$ cat config.mk
export PLATFORM = ihp-sg13g2
export DESIGN_NAME = display_window_generator
export DESIGN_NICKNAME = d
export VERILOG_FILES = /design/src/rtl/display_window_generator.sv
export SDC_FILE = /design/constraint.sdc
export NUM_CORES = 1
export LEC_CHECK = 0
export ABC_AREA = 1
export BUFFER_PORTS_ARGS = -buffer_cell sg13g2_buf_2
export CAP_MARGIN = 30
export CELL_PAD_IN_SITES_DETAIL_PLACEMENT = 1
export CELL_PAD_IN_SITES_GLOBAL_PLACEMENT = 1
export CORE_MARGIN = 20
export CORE_UTILIZATION = 46
export DETAILED_ROUTE_END_ITERATION = 16
export HOLD_SLACK_MARGIN = 0.06
export PLACE_DENSITY_LB_ADDON = 0.1
export REMOVE_ABC_BUFFERS = 1
export SYNTH_ARGS = -nofsm -noshare
export SYNTH_HDL_FRONTEND = slang
export SYNTH_SLANG_ARGS = --single-unit
$ cat constraint.sdc
create_clock -name control_clock -period 1.4 [get_ports control_clock]
set_input_delay 0.21 -clock control_clock [delete_from_list [all_inputs] [get_ports control_clock]]
set_output_delay 0.21 -clock control_clock [all_outputs]
set_load 0.02 [all_outputs]
$ cat src/rtl/display_window_generator.sv
// display_window_generator: 2-stage pipeline turning h/v counters into display_enable, pixel_x/y and aligned syncs.
// Define FRAME_COUNT_EN to add the 8-bit frame_count output.
module display_window_generator #(
    parameter int COUNTER_SIZE = 11,
    parameter logic [COUNTER_SIZE-1:0] H_START = COUNTER_SIZE'(216),
    parameter logic [COUNTER_SIZE-1:0] H_END = COUNTER_SIZE'(1016),
    parameter logic [COUNTER_SIZE-1:0] V_START = COUNTER_SIZE'(27),
    parameter logic [COUNTER_SIZE-1:0] V_END = COUNTER_SIZE'(627)
) (
    input logic control_clock,
    input logic reset_n,
    input logic [COUNTER_SIZE-1:0] counter_out_hsync,
    input logic [COUNTER_SIZE-1:0] counter_out_vsync,
    input logic h_sync,
    input logic v_sync,
    output logic h_sync_out,
    output logic v_sync_out,
    output logic display_enable,
    output logic [COUNTER_SIZE-1:0] pixel_x,
    output logic [COUNTER_SIZE-1:0] pixel_y,
    output logic frame_start
`ifdef FRAME_COUNT_EN
    ,output logic [7:0] frame_count
`endif
);
    logic h_act, v_act, hs1, vs1, fs1;
    logic [COUNTER_SIZE-1:0] dx, dy;
    always_ff @(posedge control_clock or negedge reset_n) begin
        if (!reset_n) begin
            h_act <= 1'b0;
            v_act <= 1'b0;
            hs1 <= 1'b0;
            vs1 <= 1'b0;
            fs1 <= 1'b0;
            dx <= '0;
            dy <= '0;
            h_sync_out <= 1'b0;
            v_sync_out <= 1'b0;
            display_enable <= 1'b0;
            pixel_x <= '0;
            pixel_y <= '0;
            frame_start <= 1'b0;
`ifdef FRAME_COUNT_EN
            frame_count <= 8'd0;
`endif
        end else begin
            h_act <= counter_out_hsync >= H_START && counter_out_hsync < H_END;
            v_act <= counter_out_vsync >= V_START && counter_out_vsync < V_END;
            hs1 <= h_sync;
            vs1 <= v_sync;
            fs1 <= counter_out_hsync == H_START && counter_out_vsync == V_START;
            dx <= counter_out_hsync - H_START;
            dy <= counter_out_vsync - V_START;
            h_sync_out <= hs1;
            v_sync_out <= vs1;
            display_enable <= h_act & v_act;
            pixel_x <= (h_act & v_act) ? dx : '0;
            pixel_y <= (h_act & v_act) ? dy : '0;
            frame_start <= fs1;
`ifdef FRAME_COUNT_EN
            // counts in the same edge that raises frame_start, wrapping naturally at 8 bits
            frame_count <= frame_count + 8'(fs1);
`endif
        end
    end
endmodule

---- Word level (Yosys, flattened, before mapping) ----
Cells that the tools add are included.
storage, ports and cells
  register bits after elaboration ......... 53
  output and inout port bits .............. 26
  word-level logic and storage cells ...... 27
cells by class
  add/sub/neg operators ................... 2
  order comparisons ....................... 4
  equality and inequality tests ........... 2
  muxes and demuxes ....................... 2
  bitwise logic cells ..................... 1
  reduce and logical (&&, ||, !) cells .... 3
operators by type and width
  cell                                                                                  count
  11-bit by 10-bit < comparator with 1-bit output, second input constant                2
  11-bit 2-to-1 mux                                                                     2
  11-bit by 5-bit == test with 1-bit output, second input constant                      1
  11-bit by 8-bit == test with 1-bit output, second input constant                      1
  11-bit by 5-bit greater-or-equal comparator with 1-bit output, second input constant  1
  11-bit by 8-bit greater-or-equal comparator with 1-bit output, second input constant  1
  11-bit by 5-bit subtractor with 11-bit output, second input constant                  1
  11-bit by 8-bit subtractor with 11-bit output, second input constant                  1
  1-bit logical AND                                                                     3
  1-bit AND                                                                             1

---- Logic depth before layout (Yosys ltp) ----
Gate-level depths: netlist of the first run.
  word-level depth ........................ 2
  gate-level depth with buffers ........... 6
  depth with buffers taken out ............ 6

---- Least setup slack after synthesis of the first run ----
No wires, ideal clock.
  kind .................................... input -> register
  start point ............................. input counter_out_hsync[4]
  end point ............................... register dx[10]
  arrival ................................. 0.597 ns
  setup slack ............................. 0.681 ns
  stages .................................. 5
  cell sequence ........................... a21oi_2 inv_2 nand2_2 nand3_1 xnor2_1
between the ends
  cells in the longest elaborated chain, start to end .. 1
ends and longest elaborated chain
  item                                           line  text
  start, declared                                12    input logic [COUNTER_SIZE-1:0] counter_out_hsync,
  11-bit by 8-bit subtractor with 11-bit output  52    dx <= counter_out_hsync - H_START;
  end signal, assigned                           52
  end, declared                                  27    logic [COUNTER_SIZE-1:0] dx, dy;
No other way between the ends.

---- Worst setup path in the final report of the first run ----
  start point ............................. input counter_out_hsync[2]
  end point ............................... register fs1
between the ends
  cells in the longest elaborated chain, start to end .. 2
ends and longest elaborated chain
  item                                       line  text
  11-bit by 8-bit == test with 1-bit output  51    fs1 <= counter_out_hsync == H_START && counter_out_vsync == V_START;
  1-bit logical AND                          51
  end signal, assigned                       34    fs1 <= 1'b0;
  end signal, assigned                       51
  end, declared                              26    logic h_act, v_act, hs1, vs1, fs1;
No other way between the ends.

==> results.json, run 1 <==
{
  "synthesis.area_per_instance_um2": 23.28,
  "critical_path_required_ps": 1510,
  "finalWorstPathRequiredPeriod_ps": 929.2,
  "total_count_of_max_transition_violations_in_the_final_report": 0,
  "rsz0062_at_grt": "false",
  "pwr_density_cell_nw_per_um2": 666.4,
  "post_synth_num_cell_types": 21,
  "global_route.usage.metal2_pct": 14.49,
  "postSynth.topFlopCell": "sg13g2_dfrbpq_1",
  "finClkSkew_ps": 4.678,
  "clkLatencyLatePin_ps": 230,
  "fin_crit_sh_pct": 66.37,
  "timing.critical_path.fanout_max": 2,
  "max_cap_viol_count": 0,
  "postSynthRegisterBits": 53,
  "grt_start_max_net_pins": 9,
  "core_region_area_um2": 7225,
  "gr-max-usage-layer": "Metal2",
  "timing.reg2reg.setup_slack_ps": 580,
  "cts_inserted_buffers": 9,
  "vias": 1228,
  "global_route_track_usage_on_metal3_pct": 7.713,
  "run_status": "completed",
  "first_global_vias": 1358,
  "synth_cells": 150,
  "antenna_found_initial": 0,
  "post_drt_wl_per_cell_um": 25.45,
  "number_of_placement_rows": 22,
  "pin_count": 52,
  "port-buffer-count": 51,
  "grt_util_all_layers_pct": 5.333,
  "placed_cell_area_um2": 4052,
  "die_area_um2": 16160,
  "gr-total-overflow": 0,
  "max_slew_margin_pct": 91.52,
  "report.final.setup_viol": 0,
  "grt_use_metal4_pct": 0,
  "drtIter0Drc": 28,
  "peakVddDrop_mv": 3.744,
  "gpl.final_weighted_congestion": 0.5051,
  "timing.critical_path.to_type": "register",
  "cts.htree.levels": 3,
  "drt-total-wl_um": 5880,
  "post_route_cells_drive_above_1_share_pct": 31.17,
  "synth-warning-count": 1,
  "antenna_cells": 0,
  "post-synth-top-area-cell": "sg13g2_dfrbpq_1",
  "crit_path_dat_ps": 1040,
  "critical_path.startpoint_type": "input port",
  "detail_route.drc_violations": 0,
  "synth_top_area_share_pct": 74.34,
  "initial_utilization_pct": 48.34,
  "place.detailed.instances": 214,
  "highest_achievable_clock_rate_mhz": 1076,
  "die_height_um": 127.1,
  "area_added_between_synthesis_and_finish_pct": 22.55,
  "tritoncts": "done",
  "clk_root_buffer_cell": "sg13g2_buf_4",
  "syn-cell-area_um2": 3493,
  "drt_pass1_iterations": 4,
  "clock_path_buffers": 2,
  "detailedPlacementHpwl_um": 4688,
  "fp.dieW_um": 127.1,
  "synth.top_cells.by_area": "sg13g2_dfrbpq_1 74%, sg13g2_nor2b_1 6.5%, sg13g2_nand2_1 3.7%",
  "clock_sink_count": 53,
  "cts.reportedPaths.clkPinSlew_ps": 50,
  "p_total_uw": 2852,
  "drv_fanout": 0,
  "power.leakage_uw": 0.1898,
  "worstMarginPinSlew_ps": 212.6,
  "hold_path_class": "in2reg",
  "final_net_count": 256,
  "vias_per_cell": 5.316,
  "yosys-top-cells-count": "53 x sg13g2_dfrbpq_1, 25 x sg13g2_nor2b_1, 18 x sg13g2_nand2_1",
  "antenna_violating_nets_post_route": 0,
  "timing_worst_setup_path_type": "in2reg",
  "utilization_pct": 59.24,
  "synth.yosys.seq_area_share_pct": 74.34,
  "yosys.cell_count.top_type": "sg13g2_dfrbpq_1",
  "taps": 0,
  "layoutNonFillerInstCount": 231,
  "finish.instance_area_um2": 4280,
  "global_route_wire_length_before_repair_um": 9064,
  "totalNegativeSetupSlack_ps": 0,
  "finalHoldViolations": 0
}
cell type report:
| type | count | area [µm²] |
|---|---|---|
| clock buffers | 9 | 130.6 |
| clock inverters | 3 | 16.33 |
| fillers | 438 | 2945 |
| inverters | 13 | 78.02 |
| multi-input cells | 82 | 803.8 |
| flip-flops and latches | 53 | 2596 |
| repair buffers | 71 | 655.0 |
per-stage QoR:
stage,hold WS (ps),setup slack [ps]
after floorplan,183.6,681.3
after global placement,184.3,494.5
after detailed placement,184.8,441.3
after CTS,62.74,564.5
after global routing,96.54,424.8
final,110.9,470.8
path summary, 6_finish.rpt:
kind	startpoint	cells after the start	end
min in group asynchronous	reset_n	1	h_sync_out
max reg2reg	v_act	4	pixel_x[1]
max in group asynchronous	reset_n	3	pixel_y[6]
max	counter_out_hsync[2]	5	fs1
min reg2reg	fs1	0	frame_start
min	counter_out_vsync[0]	2	dy[0]
critical path, cell delays in order:
cell                  delay, ps
sg13g2_dlygate4sd3_1        360
sg13g2_buf_2                 80
sg13g2_nor4_1               210
sg13g2_nand3_1              120
sg13g2_nor2_1                60
routing by layer:
metal   part of all wire [%]  vias to the layer above  wire, µm
Metal5                     0                        -         0
Metal4                  0.27                        0        16
Metal3                    42                        5      2475
Metal2                    58                      543      3387
Metal1                     -                      680         -
layout by cell type, fill, tap and decap left out:
master and n:
sg13g2_dfrbpq_1 53, sg13g2_buf_2 52, sg13g2_nor2b_1 25, sg13g2_nand2_1 18, sg13g2_buf_1 14, sg13g2_inv_1 12
sg13g2_buf_4 9, sg13g2_xnor2_1 7, sg13g2_nand4_1 5, sg13g2_dlygate4sd3_1 5, sg13g2_nand2_2 4, sg13g2_inv_2 4
sg13g2_nand2b_1 3, sg13g2_xor2_1 3, sg13g2_nor4_1 3, sg13g2_a21oi_1 2, sg13g2_nor2_2 2, sg13g2_nor2_1 2
sg13g2_nand3_1 2, sg13g2_and3_1 2, sg13g2_o21ai_1 1, sg13g2_nand3b_1 1, sg13g2_and2_1 1, sg13g2_a21oi_2 1
timing repair:
item,4_1_cts,5_1_grt
hold buffers,2,3
setup buffers,0,0
gates resized for setup,0,0
endpoints found under the hold margin,2,3
logic make-up after synthesis:
group                  Yosys count  share of synthesized area (%)
AND/OR/NAND/NOR                 68                          17.66
flip-flops                      53                          74.34
buffers and inverters           15                          2.649
XOR/XNOR                        10                          4.156
AO/OA/AOI/OAI                    4                          1.195
report_power, final:
part	internal, µW	total [µW]	switching (µW)
clock network	243	540	297
logic	91.2	188	96.4
registers	2110	2120	11.3
sequential cells by signal, indices dropped and copies added, names as in the netlist:
| name | flops |
|---|---|
| dx | 11 |
| dy | 11 |
| pixel_x | 11 |
| pixel_y | 11 |
| display_enable | 1 |
| frame_start | 1 |
| fs1 | 1 |
| h_act | 1 |
| h_sync_out | 1 |
| hs1 | 1 |
| v_act | 1 |
| v_sync_out | 1 |
| vs1 | 1 |
Power figures use the tool's default switching activity.
==> inputs of run 2 (changes only) <==
Settings changed: CORE_UTILIZATION 46 to 38.
Clock period 1.4 ns to 0.8 ns, I/O delays scaled along.
==> results.json, run 2 (synthesized netlist as in run 1, its figures left out) <==
{
  "critical_path_required_ps": 900,
  "final_net_count": 264,
  "timing_worst_setup_path_type": "reg2reg",
  "run_status": "completed",
  "totalNegativeSetupSlack_ps": 0,
  "total_switching_power_uw": 688.3,
  "timing.critical_path.to_type": "register",
  "post_cts_resized": 0,
  "grt_start_max_net_pins": 9,
  "r2r_cells": 3,
  "fp.dieW_um": 135.9,
  "max_slew_margin_pct": 91.77,
  "finish.instance_area_um2": 4422,
  "total_count_of_max_transition_violations_in_the_final_report": 0,
  "highest_achievable_clock_rate_mhz": 1485,
  "detailedPlacementHpwl_um": 4532,
  "most-common-layout-cells": "56 x sg13g2_buf_2, 53 x sg13g2_dfrbpq_1, 25 x sg13g2_nor2b_1",
  "grt_util_all_layers_pct": 4.475,
  "vias_per_cell": 5.226,
  "gr-total-overflow": 0,
  "critical_path.startpoint_type": "register",
  "vias": 1249,
  "initial_utilization_pct": 40.31,
  "worstMarginPinSlew_ps": 206.3,
  "antenna_violating_nets_post_route": 0,
  "drv_fanout": 0,
  "antenna_found_initial": 0,
  "global_route_wire_length_before_repair_um": 8704,
  "gpl.final_weighted_congestion": 0.5073,
  "hold_ws_ps": 88.25,
  "p_total_uw": 4997,
  "share_of_total_power_in_combinational_logic_pct": 7.0,
  "die_area_um2": 18460,
  "taps": 0,
  "rsz0062_at_grt": "false",
  "pwr-share-clk_pct": 18.6,
  "report.final.setup_viol": 0,
  "clock_path_buffers": 2,
  "peakVddDrop_mv": 4.826,
  "finalWorstPathRequiredPeriod_ps": 673.3,
  "n_fill_cell": 557,
  "finClkSkew_ps": 2.462,
  "seqPwrFrac_pct": 74.4,
  "pin_count": 52,
  "clk_root_buffer_cell": "sg13g2_buf_4",
  "hold_path_class": "in2reg",
  "detailedPlace.worstSlack_ps": -11.88,
  "placed_cell_area_um2": 4111,
  "antenna_cells": 0,
  "power.leakage_uw": 0.2718,
  "detail_route.drc_violations": 0,
  "finalWorstSetupSlack_ps": 126.7,
  "layout.cells.most_common": "sg13g2_buf_2",
  "hold_path_depth": 3,
  "number_of_placement_rows": 24,
  "first_global_vias": 1404,
  "die_height_um": 135.9,
  "crit_path_dat_ps": 770,
  "cts_setup_buffers": 0,
  "cts_inserted_buffers": 9,
  "cts.htree.levels": 3,
  "core_region_area_um2": 8666,
  "drt-total-wl_um": 5607,
  "tritoncts": "done",
  "timing.critical_path.fanout_max": 8,
  "post_drt_wl_per_cell_um": 23.46,
  "post_route_cells_drive_above_1_share_pct": 33.05,
  "cts.reportedPaths.clkPinSlew_ps": 50,
  "clock_sink_count": 53,
  "finalHoldViolations": 0,
  "cellInternalPower_uw": 4309,
  "cts-hold-fix-buffers": 10,
  "area_added_between_synthesis_and_finish_pct": 26.60,
  "drt_pass1_iterations": 4,
  "drtIter0Drc": 57,
  "clkLatencyLatePin_ps": 220,
  "fin_crit_sh_pct": 84.16,
  "pwr_density_cell_nw_per_um2": 1130,
  "max_cap_viol_count": 0,
  "port-buffer-count": 51,
  "switching_share_pct": 13.77
}
-- run 2: cell types whose count changed in the layout (fill, tap and decap cells not counted), sizes merged --
cell         delta
buf             +3
dlygate4sd3     +5
-- run 2: area by class of cell --
class	instances	area (µm²)	share of cell area (%)
Clock buffer	9	130.6	2.954
Inverter	13	78.02	1.764
Timing Repair Buffer	79	796.5	18.01
Multi-Input combinational cell	82	803.8	18.18
Sequential cell	53	2596	58.72
Clock inverter	3	16.33	0.3693
-- run 2: path summary, 6_finish.rpt --
kind	start	end	slack [ps]
setup / recovery	v_act	pixel_y[5]	130
hold / removal	counter_out_vsync[2]	dy[2]	90
min in group asynchronous	reset_n	dx[9]	120
hold reg to reg	vs1	v_sync_out	200
max in group asynchronous	reset_n	dx[6]	400
setup reg to reg	v_act	pixel_y[5]	130
-- run 2: layer usage --
metal	GRT usage, %	wire, µm
Metal4	0	108
Metal3	7.266	2603
Metal5	0	0
Metal2	11.08	2895
-- run 2: metrics by stage --
| step | cells | utilization, % |
|---|---|---|
| 4_1_cts | 239 | 51.03 |
| 5_1_grt | 239 | 51.03 |
| 6_report | 239 | 51.03 |
| 2_1_floorplan | 148 | - |
| 3_3_place_gp | 217 | 47.45 |
| 3_5_place_dp | 217 | 47.45 |
-- run 2: power groups by stage --
stage	Combinational (µW)	Clock [µW]	Sequential [µW]
6_report	351	929	3720
2_1_floorplan	125	0	3790
3_3_place_gp	319	0	3760
4_1_cts	357	973	3720
3_5_place_dp	329	0	3760
5_1_grt	386	1060	3720
-- run 2: worst max-delay path, cell delays in order (launching register included) --
cell and delay (ps):
sg13g2_dfrbpq_1 180, sg13g2_nand2_1 150, sg13g2_buf_2 160, sg13g2_nor2b_1 70
==> inputs of run 3 (changes only) <==
Settings changed: ABC_AREA 1 to 0, CORE_UTILIZATION 38 to 43.
==> results.json, run 3 <==
{
  "cts_inserted_buffers": 9,
  "worstMarginPinSlew_ps": 230.5,
  "die_height_um": 129.0,
  "port-buffer-count": 51,
  "clkLatencyLatePin_ps": 230,
  "taps": 0,
  "cts.htree.levels": 3,
  "synth-warning-count": 1,
  "core_region_area_um2": 7385,
  "cts.reportedPaths.clkPinSlew_ps": 50,
  "synth.top_cells.by_area": "sg13g2_dfrbpq_1 76%, sg13g2_and2_1 6.4%, sg13g2_xnor2_1 3.4%",
  "detail_route.drc_violations": 0,
  "grt_start_max_net_pins": 9,
  "total_count_of_max_transition_violations_in_the_final_report": 0,
  "grt_util_all_layers_pct": 5.375,
  "number_of_placement_rows": 22,
  "synth_cells": 134,
  "area_added_between_synthesis_and_finish_pct": 29.20,
  "drt_pass1_iterations": 4,
  "layoutNonFillerInstCount": 230,
  "layout.cells.most_common": "sg13g2_buf_2",
  "global_route_wire_length_before_repair_um": 9345,
  "initial_utilization_pct": 46.12,
  "post_synth_num_cell_types": 21,
  "final_net_count": 255,
  "postSynth.topFlopCell": "sg13g2_dfrbpq_1",
  "crit_path_cell_trace": "dlygate4sd3_1 > buf_2 > or4_1 > nor4_2",
  "pwr_density_cell_nw_per_um2": 1136,
  "antenna_violating_nets_post_route": 0,
  "placed_cell_area_um2": 4093,
  "finalWorstPathRequiredPeriod_ps": 769.4,
  "highest_achievable_clock_rate_mhz": 1300,
  "finClkSkew_ps": 5.044,
  "hold_ws_ps": 69.91,
  "power.leakage_uw": 0.1931,
  "finalHoldViolations": 0,
  "synth_top_area_share_pct": 76.24,
  "detailedPlace.worstSlack_ps": -51.58,
  "critPathTopFamily": "buffers and inverters",
  "max_cap_viol_count": 0,
  "tritoncts": "done",
  "detailedPlacementHpwl_um": 4908,
  "crit_path_max_incr_delay_ps": 370,
  "synth.yosys.seq_area_share_pct": 76.24,
  "run_status": "completed",
  "peakVddDrop_mv": 4.535,
  "finalWorstSetupSlack_ps": 30.55,
  "gr-total-overflow": 0,
  "fin_crit_sh_pct": 96.18,
  "timing.critical_path.slowest_stage_cell": "sg13g2_dlygate4sd3_1",
  "pin_count": 52,
  "vias": 1214,
  "synthesis.area_per_instance_um2": 25.42,
  "die_area_um2": 16640,
  "rsz0062_at_grt": "false",
  "vias_per_cell": 5.278,
  "post_route_cells_drive_above_1_share_pct": 30.43,
  "gpl.final_weighted_congestion": 0.5056,
  "critical_path.startpoint_type": "input port",
  "yosys-top-cells-count": "53 x sg13g2_dfrbpq_1, 24 x sg13g2_and2_1, 8 x sg13g2_nor2_1, 8 x sg13g2_xnor2_1, 6 x sg13g2_xor2_1",
  "yosys.cell_count.top_type": "sg13g2_dfrbpq_1",
  "postSynthRegisterBits": 53,
  "finish.instance_area_um2": 4400,
  "drtIter0Drc": 39,
  "crit_path_dat_ps": 870,
  "syn-cell-area_um2": 3406,
  "report.final.setup_viol": 0,
  "antenna_found_initial": 0,
  "max_slew_margin_pct": 90.81,
  "hold_path_class": "in2reg",
  "timing.critical_path.to_type": "register",
  "fp.dieW_um": 129.0,
  "clk_root_buffer_cell": "sg13g2_buf_4",
  "first_global_vias": 1353,
  "timing_worst_setup_path_type": "in2reg",
  "p_total_uw": 4998,
  "critical_path_required_ps": 900,
  "clock_sink_count": 53,
  "worstPathBufferInverterCount": 2,
  "clock_path_buffers": 2,
  "timing.critical_path.fanout_max": 2,
  "drt-total-wl_um": 6130,
  "drv_fanout": 0,
  "antenna_cells": 0,
  "most-common-layout-cells": "55 x sg13g2_buf_2, 53 x sg13g2_dfrbpq_1, 24 x sg13g2_and2_1",
  "place.detailed.instances": 209,
  "post_drt_wl_per_cell_um": 26.65,
  "post-synth-top-area-cell": "sg13g2_dfrbpq_1"
}
==> run 3: logic make-up (layout without fill, tap and decap cells) <==
group           Yosys count  after routing  share of synthesized area [%]
xor+xnor                 14             14                          5.967
simple gates             52             52                          13.91
buf+inv                   6            102                          1.225
compound gates            9              9                          2.664
flops                    53             53                          76.24
==> run 3: routing by layer <==
metal   wire, µm  vias up  GRT usage, %
Metal1         -      670             -
Metal2      3770      540         15.30
Metal3      2343        4         7.187
Metal4        16        0             0
Metal5         0        -             0
==> run 3: path summary, 6_finish.rpt <==
check	start	slack (ps)	endpoint	depth (start not counted)
worst max-delay path	counter_out_hsync[2]	30	fs1	4
worst min-delay path	counter_out_hsync[6]	70	dx[6]	2
worst max register to register	v_act	90	pixel_x[4]	3
worst min register to register	vs1	200	v_sync_out	0
max in group asynchronous	reset_n	370	dy[0]	3
min in group asynchronous	reset_n	120	dy[4]	1
==> run 3: layout make-up <==
cell class,instances,area [µm²]
clock buffers,9,130.6
clock inverters,3,16.33
fillers,454,2985
inverters,3,16.33
multi-input cells,75,778.4
flip-flops and latches,53,2596
repair buffers,87,861.8
==> run 3: repair_timing <==
item | in CTS | in global routing
hold buffers | 9 | 0
hold endpoints to repair | 10 | 0
resized for setup | 0 | 2
setup buffers | 0 | 0
setup endpoints to repair | 0 | 5
==> run 3: where the power goes <==
| part | switching, µW | internal [µW] |
|---|---|---|
| logic | 167 | 158 |
| clock network | 527 | 425 |
| registers | 19.9 | 3700 |
| total | 715 | 4280 |
==> run 3: stage by stage <==
step	setup TNS, ps	utilization (%)
after floorplan	0	-
after global placement	0	55.43
after detailed placement	-86.99	55.43
after CTS	0	59.41
after global routing	0	59.58
final	0	59.58
